$ cat config.mk
export PLATFORM = asap7
export DESIGN_NAME = ex_stage_control
export DESIGN_NICKNAME = d
export VERILOG_FILES = /design/src/rtl/ex_stage_control.sv
export SDC_FILE = /design/constraint.sdc
export NUM_CORES = 1
export LEC_CHECK = 0
export ABC_CLOCK_PERIOD_IN_PS = 875
export BUFFER_PORTS_ARGS = -buffer_cell BUFx2_ASAP7_75t_R
export CAP_MARGIN = 20
export CORE_ASPECT_RATIO = 1.1
export CORE_MARGIN = 0.75
export CORE_UTILIZATION = 52
export CORNER = WC
export DETAILED_ROUTE_END_ITERATION = 8
export GPL_TIMING_DRIVEN = 1
export HOLD_SLACK_MARGIN = 5.0
export PLACE_DENSITY = 0.95
export SYNTH_ARGS = -nofsm -noshare
export SYNTH_HDL_FRONTEND = slang
export SYNTH_SLANG_ARGS = --single-unit
$ cat constraint.sdc
# times in ps, capacitances in fF
create_clock -name clk -period 875 [get_ports clk]
set_input_delay 87.5 -clock clk [delete_from_list [all_inputs] [get_ports clk]]
set_output_delay 87.5 -clock clk [all_outputs]
set_load 0.5 [all_outputs]
$ cat src/rtl/ex_stage_control.sv
// ex_stage_control: EX-stage decode, WB control register and flush/multiply/GPIO FSM.
// Optional BRANCH_DELAY_SLOT_EN: taken branches keep the next instruction (no FLUSH squash).
module ex_stage_control #(
  parameter int MULT_LAT = 4,
  parameter int GPIO_CH  = 4
) (
  input  logic               clk,
  input  logic               rst,
  input  logic               instr_valid,
  input  logic [31:0]        instruction_EX,
  input  logic               zero_EX,
  output logic [3:0]         alu_op_EX,
  output logic [4:0]         shamt_EX,
  output logic [1:0]         alu_src_EX,
  output logic               rdrt_EX,
  output logic               enhilo_EX,
  output logic [1:0]         regsel_EX,
  output logic               regwrite_EX,
  output logic [1:0]         pc_src_EX,
  output logic               stall_FETCH,
  output logic [GPIO_CH-1:0] gpio_out_en,
  output logic               regwrite_WB,
  output logic [1:0]         regsel_WB,
  output logic               illegal_EX
);
  typedef enum logic [1:0] {RUN, FLUSH, MBUSY} state_t;
  state_t state;
  logic [3:0] cnt;
  logic mul_u, taken, is_mult, gpio_hit, go_flush;
  logic [5:0] op, fn;
  logic [4:0] rd, sh;
  logic unused_bits;
  assign op = instruction_EX[31:26];
  assign fn = instruction_EX[5:0];
  assign rd = instruction_EX[15:11];
  assign sh = instruction_EX[10:6];
  assign unused_bits = ^instruction_EX[25:16];
  assign gpio_hit = (rd == 5'd0) && (int'(sh) < GPIO_CH);
`ifdef BRANCH_DELAY_SLOT_EN
  assign go_flush = 1'b0;
`else
  assign go_flush = taken;
`endif
  always_comb begin
    alu_op_EX = 4'b0100;
    shamt_EX = sh;
    alu_src_EX = 2'd0;
    rdrt_EX = 1'b0;
    enhilo_EX = 1'b0;
    regsel_EX = 2'd0;
    regwrite_EX = 1'b0;
    pc_src_EX = 2'd0;
    stall_FETCH = 1'b0;
    gpio_out_en = '0;
    illegal_EX = 1'b0;
    taken = 1'b0;
    is_mult = 1'b0;
    if (!rst) begin
    end else if (state == MBUSY) begin
      stall_FETCH = 1'b1;
      enhilo_EX = 1'b1;
      alu_op_EX = mul_u ? 4'b0111 : 4'b0110;
    end else if (state == RUN && instr_valid) begin
      case (op)
        6'b000000: case (fn)
          6'b100000, 6'b100001: begin alu_op_EX = 4'b0100; regwrite_EX = 1'b1; end
          6'b100010, 6'b100011: begin alu_op_EX = 4'b0101; regwrite_EX = 1'b1; end
          6'b100100: begin alu_op_EX = 4'b0000; regwrite_EX = 1'b1; end
          6'b100101: begin alu_op_EX = 4'b0001; regwrite_EX = 1'b1; end
          6'b100111: begin alu_op_EX = 4'b0010; regwrite_EX = 1'b1; end
          6'b100110: begin alu_op_EX = 4'b0011; regwrite_EX = 1'b1; end
          6'b000000: begin alu_op_EX = 4'b1000; regwrite_EX = 1'b1; end
          6'b000010: begin
            alu_op_EX = 4'b1001;
            regwrite_EX = !gpio_hit;
            gpio_out_en = gpio_hit ? (GPIO_CH'(1) << sh) : '0;
          end
          6'b000011: begin alu_op_EX = 4'b1010; regwrite_EX = 1'b1; end
          6'b101010: begin alu_op_EX = 4'b1100; regwrite_EX = 1'b1; end
          6'b101011: begin alu_op_EX = 4'b1101; regwrite_EX = 1'b1; end
          6'b010000: begin regsel_EX = 2'd1; regwrite_EX = 1'b1; end
          6'b010010: begin regsel_EX = 2'd2; regwrite_EX = 1'b1; end
          6'b011000, 6'b011001: begin
            alu_op_EX = fn[0] ? 4'b0111 : 4'b0110;
            enhilo_EX = 1'b1;
            is_mult = 1'b1;
          end
          default: illegal_EX = 1'b1;
        endcase
        6'b001000, 6'b001001: begin alu_op_EX = 4'b0100; alu_src_EX = 2'd1; rdrt_EX = 1'b1; regwrite_EX = 1'b1; end
        6'b001010: begin alu_op_EX = 4'b1100; alu_src_EX = 2'd1; rdrt_EX = 1'b1; regwrite_EX = 1'b1; end
        6'b001100: begin alu_op_EX = 4'b0000; alu_src_EX = 2'd2; rdrt_EX = 1'b1; regwrite_EX = 1'b1; end
        6'b001101: begin alu_op_EX = 4'b0001; alu_src_EX = 2'd2; rdrt_EX = 1'b1; regwrite_EX = 1'b1; end
        6'b001110: begin alu_op_EX = 4'b0011; alu_src_EX = 2'd2; rdrt_EX = 1'b1; regwrite_EX = 1'b1; end
        6'b001111: begin alu_op_EX = 4'b1000; alu_src_EX = 2'd1; rdrt_EX = 1'b1; regwrite_EX = 1'b1; shamt_EX = 5'd16; end
        6'b000100, 6'b000101: begin
          alu_op_EX = 4'b0101;
          taken = op[0] ? !zero_EX : zero_EX;
          pc_src_EX = taken ? 2'd1 : 2'd0;
        end
        6'b000010: begin pc_src_EX = 2'd2; taken = 1'b1; end
        default: illegal_EX = 1'b1;
      endcase
    end
  end
  // The issue cycle counts toward MULT_LAT, so MBUSY lasts MULT_LAT-1 cycles.
  always_ff @(posedge clk or negedge rst) begin
    if (!rst) begin
      state <= RUN;
      cnt <= 4'd0;
      mul_u <= 1'b0;
      regwrite_WB <= 1'b0;
      regsel_WB <= 2'd0;
    end else begin
      regwrite_WB <= regwrite_EX;
      regsel_WB <= regsel_EX;
      case (state)
        RUN: if (go_flush) state <= FLUSH;
          else if (is_mult && MULT_LAT > 1) begin
            state <= MBUSY;
            cnt <= 4'(MULT_LAT - 1);
            mul_u <= fn[0];
          end
        MBUSY: begin
          cnt <= cnt - 4'd1;
          if (cnt == 4'd1) state <= RUN;
        end
        default: state <= RUN;
      endcase
    end
  end
endmodule

==> results by group, run 1 <==
Status
  • Status: finished, final reports clean

Job
  • Max-Cap Viols: 0

STA
  • Unrepaired setup endpoints after global routing: no
  • Tmin final: approximately 590 ps
  • Endpoints failing setup: 0
  • Peak Freq: roughly 1.7 GHz
  • Pins Over Slew Limit: 0
  • Final Skew: approximately 4.8 ps
  • Final setup slack of the worst path: 288.8 ps
  • Slew Limit Headroom: about 65%
  • Fin Setup TNS: 0 ps
  • Final Cycle Share: around two thirds
  • Final hold violations: 0
  • Worst-Margin Slew: roughly 110 ps

Clocking
  • Reg clk slew, reported paths: between 20 and 30 ps
  • Post-CTS Resized: 0
  • Skew-Pair Late Insertion Delay: 57 ps
  • Sink Count: 10
  • TritonCTS clock tree: done
  • Num CTS Buffers: 3
  • Cts hold-fix bufs: 0
  • Longest Clk Path Bufs: 2
  • Htree depth: 1
  • Setup Buffers After CTS: 0
  • Clock Root Buffer: BUFx2

Critical path
  • Worst Setup Start Kind: flop
  • Crit-path leading delay family: simple AND/OR/NAND/NOR gates
  • Slowest stage delay, CP: about 110 ps
  • Critical Path End Type: primary output
  • CP max FO: 7
  • Worst path buffer plus inverter count: 1
  • WP data arrival: approximately 500 ps
  • CP required: just under 800 ps
  • WS Path Type: reg -> out
  • Worst-path cell chain: AND4x1, AND4x2, AND5x1, AND3x1, BUFx2
  • CP max stage cell: DFFASRHQNx1

Floorplan
  • Num rows: 22
  • Die height: approximately 7.6 µm
  • Die Wd: roughly 7.0 µm
  • Ports: between 60 and 70
  • Die Area: approximately 53 µm²
  • Initial Util: between 50 and 60%
  • Area of the core: approximately 33 µm²

Routing
  • DRC: 0
  • M3 WL: ~200 µm
  • WL M2: ~130 µm
  • Routed WL per cell: 1.475 µm
  • Highest routed layer: M5
  • M4 wire len: ~42 µm
  • DR pass1 iterations: 4
  • Routed Antenna Nets: 0
  • Routed wire length: approximately 380 µm
  • Via count: between 1.5k and 2k
  • Via density: 6.394
  • Drt first-iter violations: 20

Logic synthesis
  • Synth Register Bits: 10
  • Sequential element share of the synthesized area: 21.76%
  • Avg Cell Area, Syn: 0.1082 µm²
  • Top_reg_cell synth: DFFASRHQNx1
  • Share of synthesized registers carrying an async set or reset: 100.0%
  • Count of different cell masters after synthesis: 28
  • Post-Synthesis Cells: roughly 160
  • Post-Syn Area: about 17 µm²
  • Yosys warning count: 1

Final layout
  • P&R area growth vs syn: 28.37%
  • Number of inserted diodes: 0
  • Register Area: roughly 3.8 µm²
  • Fill cell count: roughly 190
  • Share of layout cells above drive strength 1: between 40% and 50%
  • # nets final: between 200 and 300
  • Area of the multi-input gates: 11.75 µm²

Min path
  • Min-Delay Path Class: in -> async

Placed design
  • Setup WS pre-CTS: 321.1 ps
  • IO Port Bufs: between 50 and 60
  • Gpl congestion: roughly 0.52
  • Post-detail-place hpwl: ~320 µm

GRT
  • Number of global-route vias before repair: between 1.5k and 2k
  • GRT Util Overall: 8.990%
  • First-pass GRT wire length: approximately 640 µm
  • Global route total overflow: 0
  • Largest net degree at the start of global routing: 15

Pwr
  • Leak: about 270 nW
  • Pwr/cell area: between 1000 and 1500 mW/mm²
  • Total power: between 0.00002 and 0.000025 W
  • VDD IR max: approximately 0.84 mV
[final cells by class]
class                   count  area share (%)
tie cells                  10           1.956
flip-flops and latches     10           16.95
well taps                  44           5.737
multi-input cells         115           52.54
inverters                  25           4.889
clock buffers               3          0.9778
repair buffers             52           16.95
[layout by cell type, fill, tap and decap left out, drive strengths merged, types with 5 or more instances in the layout]
cell        n
OR3         7
AO21       13
AND2       13
AND4       10
INV        25
BUF        55
AND5        6
OA211       5
DFFASRHQN  10
AND3       14
TIEHI      10
OA21       12
NAND2       7
NOR2        5
[routing by layer]
layer	up-vias	GRT usage [%]
M7	-	0
M6	0	0
M5	0	3.060
M4	24	3.056
M3	112	19.65
M2	846	17.69
M1	674	-
[synthesized netlist by cell type, drive strengths merged, types with 2 or more instances]
cell,instances,area [µm²]
INV,25,1.094
AND3,14,1.225
OR4,3,0.3062
NAND2,7,0.6124
OAI21,4,0.4666
AO32,4,0.4666
AND5,6,0.6998
AND2,13,1.137
OR2,2,0.1750
NOR2,5,0.4374
AND4,10,1.035
AOI211,2,0.3499
AO21,13,1.137
OA21,12,1.225
DFFASRHQN,10,3.791
BUF,10,0.7436
XOR2,2,0.3208
OA211,5,0.5832
OR3,7,0.6124
[logic make-up (layout without fill, tap and decap cells)]
kind of cell	after synthesis	in the layout	synth area share [%]
other	1	10	0.2510
buffers and inverters	35	80	10.54
AOI/OAI and AO/OA	43	43	26.53
DFF	10	10	21.76
xor gates and xnor gates	3	3	2.762
and+or+nand+nor	69	69	38.16
[stage by stage]
stage          hold WS [ps]  instance area, µm²  util [%]  std cells
4_1_cts               32.04               22.37     68.36        259
2_1_floorplan         59.25               17.82         -        170
5_1_grt               31.56               22.37     68.36        259
3_3_place_gp          99.07               22.15     67.69        256
3_5_place_dp          99.46               22.15     67.69        256
6_report              31.84               22.37     68.36        259
[worst paths after layout]
kind                                       from                     end  slack, ps  cells after the start
min reg2reg                   mul_u$_DFFE_PN0P_       mul_u$_DFFE_PN0P_        107                      2
min                                         rst    state[1]$_DFFE_PN0P_         32                      1
min in group clk              instruction_EX[1]  regsel_WB[1]$_DFF_PN0_         72                      2
max reg2reg                state[0]$_DFFE_PN0P_      cnt[1]$_DFFE_PN0P_        399                      6
max in group asynchronous                   rst  regsel_WB[0]$_DFF_PN0_        817                      1
max                        state[0]$_DFFE_PN0P_          gpio_out_en[3]        289                      5
[worst register-to-register path, stage by stage, from the launching register on]
cell and delay, ps:
DFFASRHQNx1 110, AND4x1 89, AND4x2 91, NAND3x2 30, AOI211x1 56, AO21x1 43
OA21x2 32
[state kept, by name, summed over array words and instances (netlist names)]
signal,count
state,2
cnt,4
regwrite_WB,1
regsel_WB,2
mul_u,1
[power by group]
group	total (W)	internal, W	switching [W]
Sequential	0.00000747	0.00000693	0.000000517
Combinational	0.0000105	0.00000498	0.00000527
Clock	0.00000588	0.00000274	0.00000315
Total	0.0000238	0.0000146	0.00000893
Note: power is estimated with default switching activity, not from simulation.
==> run 2: changes to the inputs <==
--- a/config.mk
+++ b/config.mk
@@ -5,7 +5,8 @@
 export SDC_FILE = /design/constraint.sdc
 export NUM_CORES = 1
 export LEC_CHECK = 0
-export ABC_CLOCK_PERIOD_IN_PS = 875
+export ABC_AREA = 1
+export ABC_CLOCK_PERIOD_IN_PS = 590
 export BUFFER_PORTS_ARGS = -buffer_cell BUFx2_ASAP7_75t_R
 export CAP_MARGIN = 20
 export CORE_ASPECT_RATIO = 1.1
@@ -15,7 +16,7 @@
 export DETAILED_ROUTE_END_ITERATION = 8
 export GPL_TIMING_DRIVEN = 1
 export HOLD_SLACK_MARGIN = 5.0
-export PLACE_DENSITY = 0.95
+export PLACE_DENSITY = 0.91
 export SYNTH_ARGS = -nofsm -noshare
 export SYNTH_HDL_FRONTEND = slang
 export SYNTH_SLANG_ARGS = --single-unit
==> constraint.sdc (replaced) <==
# times in ps, capacitances in fF
create_clock -name clk -period 590 [get_ports clk]
set_input_delay 59 -clock clk [delete_from_list [all_inputs] [get_ports clk]]
set_output_delay 59 -clock clk [all_outputs]
set_load 0.5 [all_outputs]
==> results by group, run 2 <==
Final layout
  • Fill cell count: around 260
  • Number of inserted diodes: 0
  • Top reg by flops: cnt
  • Area of the multi-input gates: 16.75 µm²
  • Regs by FF count: cnt: 4 flops, regsel_WB: 2 flops, state: 2 flops
  • Most frequent cells in the layout: 56 x BUFx2, 37 x NAND2x1, 36 x NOR2x1, 34 x INVx1, 16 x OAI21x1
  • Register Area: 3.791 µm²
  • Share of layout cells above drive strength 1: between 30% and 40%
  • Max reg flops: 4
  • P&R area growth vs syn: 26.44%
  • Most common cell after layout, fill and taps aside: BUFx2
  • Final std cells w/o fill: 324
  • # nets final: a little over 300

Floorplan
  • Initial Util: between 50% and 60%
  • Die height: roughly 8.4 µm
  • Area of the core: roughly 42 µm²
  • Die Area: approximately 65 µm²
  • Die Wd: ~7.8 µm
  • Ports: 63
  • Num rows: 25

Logic synthesis
  • Compound-Gate Fraction of Synth Area: 16.48%
  • Sequential element share of the synthesized area: roughly 17%
  • XOR/XNOR Fraction of Synth Area: less than 1%
  • Share of synthesized registers carrying an async set or reset: 100.0%
  • Post-synth top area share: between 10% and 20%
  • Avg Cell Area, Syn: between 0.1 and 0.15 µm²
  • Post-Syn Area: 22.56 µm²
  • Yosys warning count: 1
  • Top-count cell post-synth: NAND2x1
  • Post-synth top cells: 37 x NAND2x1, 36 x NOR2x1, 34 x INVx1
  • Synth Register Bits: 10
  • Fraction of the mapped netlist area in adder cells: 0%
  • Count of different cell masters after synthesis: 27
  • Largest family of logic cells by synthesized area: simple AND/OR/NAND/NOR gates
  • Simple-gate share of the synthesized area: 57.08%
  • Synth area leaders: DFFASRHQNx1 17%, NAND2x1 14%, NOR2x1 14%, NAND3x1 9.2%, OAI21x1 8.3%
  • Post-synth top area cell: DFFASRHQNx1
  • Top_reg_cell synth: DFFASRHQNx1
  • Post-Synthesis Cells: 210

Routing
  • Via count: around 1.8k
  • Routed wire length: 424 µm
  • DR pass1 iterations: 2
  • Routed WL per cell: ~1.3 µm
  • Via density: about 5.7
  • DRC: 0
  • Drt first-iter violations: 15
  • Routed Antenna Nets: 0

Status
  • Status: finished, final reports clean

Clocking
  • Longest Clk Path Bufs: 2
  • Skew-Pair Late Insertion Delay: 58 ps
  • Num CTS Buffers: 3
  • Clock Root Buffer: BUFx2
  • TritonCTS clock tree: done
  • Post-CTS Resized: 0
  • Sink Count: 10
  • Reg clk slew, reported paths: just under 30 ps
  • Htree depth: 1

STA
  • Pins Over Slew Limit: 0
  • Fin Setup TNS: 0 ps
  • Final Cycle Share: approximately 83%
  • Endpoints failing setup: 0
  • Worst-Margin Slew: 112.5 ps
  • Unrepaired setup endpoints after global routing: no
  • Peak Freq: approximately 2.0 GHz
  • Tmin final: roughly 490 ps
  • Final hold violations: 0
  • Final Skew: between 4 and 5 ps
  • Slew Limit Headroom: about two thirds

Critical path
  • Worst-path cell chain: AND3x1, NAND2x2, INVx3, AND2x2, NOR2x2, NAND2x1, BUFx2
  • CP required: about 530 ps
  • CP max FO: 7
  • WP data arrival: 430 ps
  • Worst Setup Start Kind: flop
  • WS Path Type: reg -> out
  • Critical Path End Type: primary output
  • CP max stage cell: DFFASRHQNx1
  • Worst path buffer plus inverter count: 2
  • Slowest stage delay, CP: between 100 and 150 ps
  • Crit-path leading delay family: simple AND/OR/NAND/NOR gates

Pwr
  • Internal power: roughly 0.000029 W
  • Pwr/cell area: roughly 1700 mW/mm²
  • Sw Pwr: about 0.000019 W
  • VDD IR max: about 0.66 mV
  • Switching share of power: between 30 and 40%
  • Leak: ~320 nW
  • Clock share of power: between 20 and 30%
  • Sequential share of power: ~28%
  • Comb power frac: about 43%

Placed design
  • Post-detail-place hpwl: slightly below 400 µm
  • IO Port Bufs: 52
  • Gpl congestion: between 0.5 and 0.6
  • Placed Cells incl. Taps: around 320

GRT
  • Largest net degree at the start of global routing: 14
  • Number of global-route vias before repair: approximately 1.8k
  • First-pass GRT wire length: about 720 µm
  • Global route total overflow: 0
  • GRT Util Overall: under 10%

Job
  • Max-Cap Viols: 0

Min path
  • Min-Delay Path Class: in -> async
==> run 2: kinds of logic after synthesis <==
family | after synthesis
compound gates | 33
xor+xnor | 1
buf+inv | 41
flops | 10
other cells | 1
simple gates | 124
==> run 2: cell type report <==
class / count / area share (%)
multi-input cells: 158 / 58.74
flip-flops and latches: 10 / 13.29
clock buffers: 4 / 1.380
repair buffers: 53 / 13.55
tie cells: 10 / 1.534
inverters: 39 / 6.391
well taps: 50 / 5.112
==> run 2: per-layer routing <==
metal / share of wire [%] / wire length [µm] / global-route usage [%]
M2: 36 / 154 / 18.03
M3: 49 / 207 / 18.30
M4: 12 / 52 / 3.133
M5: 2.4 / 10 / 1.789
M6: 0 / 0 / 0
M7: 0 / 0 / 0
==> run 2: power by group through the flow <==
stage	clock network, W	registers, W	logic (W)
CTS	0.0000137	0.0000134	0.0000206
global route	0.0000145	0.0000135	0.0000219
finish	0.0000136	0.0000134	0.0000206
floorplan	0	0.0000136	0.0000146
global placement	0	0.0000137	0.0000202
detailed placement	0	0.0000137	0.0000205
==> run 2: worst paths after layout <==
kind,start,to,slack [ps],cells after the start
setup / recovery,state[1]$_DFFE_PN0P_,regwrite_EX,101,7
hold / removal,rst,cnt[2]$_DFFE_PN0P_,24,2
setup reg to reg,state[1]$_DFFE_PN0P_,cnt[0]$_DFFE_PN0P_,185,7
hold reg to reg,cnt[2]$_DFFE_PN0P_,cnt[2]$_DFFE_PN0P_,107,3
max in group asynchronous,rst,state[1]$_DFFE_PN0P_,537,2
min in group clk,instruction_EX[0],mul_u$_DFFE_PN0P_,45,2
==> run 2: repair_timing <==
action                                  in CTS  in global routing
hold endpoints to repair                    10                  0
endpoints found under the setup margin       0                  0
hold buffers                                 1                  0
setup buffers                                0                  0
==> run 2: worst register-to-register path, stage by stage, from the launching register on <==
cell and delay (ps):
DFFASRHQNx1 112, AND3x1 64, NAND2x2 42, INVx3 37
OAI21x1 26, NAND2x1 43, OAI21x1 27, NAND2x1 25
==> run 2: through the flow <==
step | hold slack, ps | area, µm² | power [W] | setup slack (ps) | utilization (%)
6_report | 23.82 | 28.52 | 0.00004766 | 101.3 | 67.45
5_1_grt | 23.39 | 28.52 | 0.00004983 | 79.53 | 67.45
4_1_cts | 24.57 | 28.52 | 0.00004777 | 96.94 | 67.45
3_5_place_dp | 74.32 | 28.05 | 0.00003423 | 155.3 | 66.34
3_3_place_gp | 73.59 | 28.05 | 0.00003385 | 162.5 | 66.34
2_1_floorplan | 30.75 | 22.95 | 0.00002813 | 220.3 | -
==> run 3: changes to the inputs <==
--- a/config.mk
+++ b/config.mk
@@ -5,13 +5,13 @@
 export SDC_FILE = /design/constraint.sdc
 export NUM_CORES = 1
 export LEC_CHECK = 0
-export ABC_AREA = 1
-export ABC_CLOCK_PERIOD_IN_PS = 590
+export ABC_AREA = 0
+export ABC_CLOCK_PERIOD_IN_PS = 493
 export BUFFER_PORTS_ARGS = -buffer_cell BUFx2_ASAP7_75t_R
 export CAP_MARGIN = 20
 export CORE_ASPECT_RATIO = 1.1
 export CORE_MARGIN = 0.75
-export CORE_UTILIZATION = 52
+export CORE_UTILIZATION = 49
 export CORNER = WC
 export DETAILED_ROUTE_END_ITERATION = 8
 export GPL_TIMING_DRIVEN = 1
==> constraint.sdc (replaced) <==
# times in ps, capacitances in fF
create_clock -name clk -period 493 [get_ports clk]
set_input_delay 49.3 -clock clk [delete_from_list [all_inputs] [get_ports clk]]
set_output_delay 49.3 -clock clk [all_outputs]
set_load 0.5 [all_outputs]
==> results by group, run 3 (same netlist as run 1, synthesis figures left out) <==
Status
  • Status: finished, final reports clean

Routing
  • Routed WL per cell: approximately 1.5 µm
  • DR pass1 iterations: 4
  • Routed Antenna Nets: 0
  • DRC: 0
  • Via count: roughly 1.7k
  • Via density: about 6.4
  • Drt first-iter violations: 30
  • Routed wire length: ~400 µm

Clocking
  • Cts hold-fix bufs: 0
  • Num CTS Buffers: 3
  • Skew-Pair Late Insertion Delay: around 58 ps
  • Htree depth: 1
  • Clock Root Buffer: BUFx2
  • TritonCTS clock tree: done
  • Sink Count: 10
  • Reg clk slew, reported paths: around 31 ps
  • Longest Clk Path Bufs: 2

Job
  • Max-Cap Viols: 0

Final layout
  • Share of layout cells above drive strength 1: between 40% and 50%
  • Most frequent cells in the layout: 61 x BUFx2, 25 x INVx1, 14 x AND3x1, 13 x AND2x2, 13 x AO21x1
  • Final std cells w/o fill: around 270
  • Regs by FF count: cnt: 4 flops, regsel_WB: 2 flops, state: 2 flops
  • Max reg flops: 4
  • Final core occ: between 60% and 70%
  • Most common cell after layout, fill and taps aside: BUFx2
  • Top reg by flops: cnt
  • Number of inserted diodes: 0
  • P&R area growth vs syn: 33.47%
  • # nets final: roughly 260

Pwr
  • VDD IR max: 2.490 mV
  • Pwr/cell area: between 2000 and 2500 mW/mm²
  • Leak: 291.3 nW

Critical path
  • FF-to-FF End: cnt[2]$_DFFE_PN0P_
  • Crit-path leading delay family: simple AND/OR/NAND/NOR gates
  • Crit path capture: gpio_out_en[2]
  • Worst path buffer plus inverter count: 2
  • WS Path Type: reg -> out
  • R2R Setup Slk: 53 ps
  • CP max FO: 4
  • CP Depth: 6
  • Reg2reg start: state[1]$_DFFE_PN0P_
  • Slowest stage delay, CP: approximately 90 ps
  • CP max stage cell: DFFASRHQNx1
  • Critical Path End Type: primary output
  • CP required: roughly 440 ps
  • Worst Setup Start Kind: flop
  • Path depth of the worst reg2reg path: 9
  • Worst Setup SP: state[1]$_DFFE_PN0P_
  • Most used cell, CP: AND4x2
  • Worst-path cell chain: AND4x2, BUFx3, AND4x2, AND5x1, AND3x1, BUFx2
  • WP data arrival: 428 ps

Placed design
  • Post-detail-place hpwl: about 330 µm
  • Gpl congestion: approximately 0.53
  • Placed Cells incl. Taps: around 260
  • IO Port Bufs: between 50 and 60

STA
  • Final Cycle Share: a little over nine tenths
  • Peak Freq: roughly 2.1 GHz
  • Final Skew: between 4 and 5 ps
  • Pins Over Slew Limit: 0
  • Fin Setup TNS: 0 ps
  • Unrepaired setup endpoints after global routing: no
  • Worst-Margin Slew: ~110 ps
  • Hold slack: 17.36 ps
  • Endpoints failing setup: 0
  • Final hold violations: 0
  • Tmin final: between 400 and 500 ps
  • Slew Limit Headroom: 64.77%

GRT
  • Number of global-route vias before repair: ~1.7k
  • First-pass GRT wire length: about 670 µm
  • Largest net degree at the start of global routing: 15
  • GRT Util Overall: around 9.1%
  • Global route total overflow: 0

Floorplan
  • Ports: between 60 and 70
  • Die Area: around 56 µm²
  • Die Wd: approximately 7.2 µm
  • Die height: slightly below 8 µm
  • Area of the core: 33.68 µm²
  • Initial Util: between 50 and 60%
  • Num rows: 22

Min path
  • Min-Delay Path Class: in -> async
## run 3: area by class of cell
cell class                 instances  area (µm²)
tap                               44       1.283
tie                               10      0.4374
inverter                          25       1.094
multi-input combinational        115       11.77
fill                             215       10.42
clock buffer                       4      0.3937
timing repair buffer              61       4.491
sequential                        10       3.791
## run 3: per-stage QoR
| step | total power (W) | setup slack (ps) | cell area (µm²) |
|---|---|---|---|
| 6_report | 0.00004888 | 15.57 | 23.26 |
| 5_1_grt | 0.00005066 | 5.371 | 23.26 |
| 4_1_cts | 0.00004841 | 3.429 | 23.02 |
| 3_5_place_dp | 0.00003217 | 41.68 | 22.53 |
| 3_3_place_gp | 0.00003192 | 42.44 | 22.53 |
| 2_1_floorplan | 0.00002605 | 55.97 | 17.82 |
## run 3: worst min path at each step
stage / end
2_1_floorplan: cnt[0]$_DFFE_PN0P_
3_3_place_gp: cnt[3]$_DFFE_PN0P_
3_5_place_dp: cnt[2]$_DFFE_PN0P_
4_1_cts: regwrite_WB$_DFF_PN0_
5_1_grt: regwrite_WB$_DFF_PN0_
6_report: regwrite_WB$_DFF_PN0_
## run 3: where the power goes
part | switching, W | internal (W) | leakage [nW]
clock | 0.00000633 | 0.0000101 | 6.13
combinational | 0.00000962 | 0.00000930 | 266
sequential | 0.000000904 | 0.0000123 | 19.5
total | 0.0000169 | 0.0000317 | 291
## run 3: routing by layer
| metal | GRT usage (%) | vias up | wire length [µm] |
|---|---|---|---|
| M7 | 0 | - | 0 |
| M4 | 3.743 | 27 | 48 |
| M1 | - | 693 | - |
| M6 | 0 | 0 | 0 |
| M2 | 17.75 | 874 | 132 |
| M5 | 2.739 | 0 | 14 |
| M3 | 19.80 | 117 | 206 |
## run 3: timing repair
| item | 4_1_cts | 5_1_grt |
|---|---|---|
| setup endpoints to repair | 5 | 2 |
| setup buffers | 1 | 3 |
| pin swaps | 1 | 1 |
| gates resized for setup | 1 | 0 |
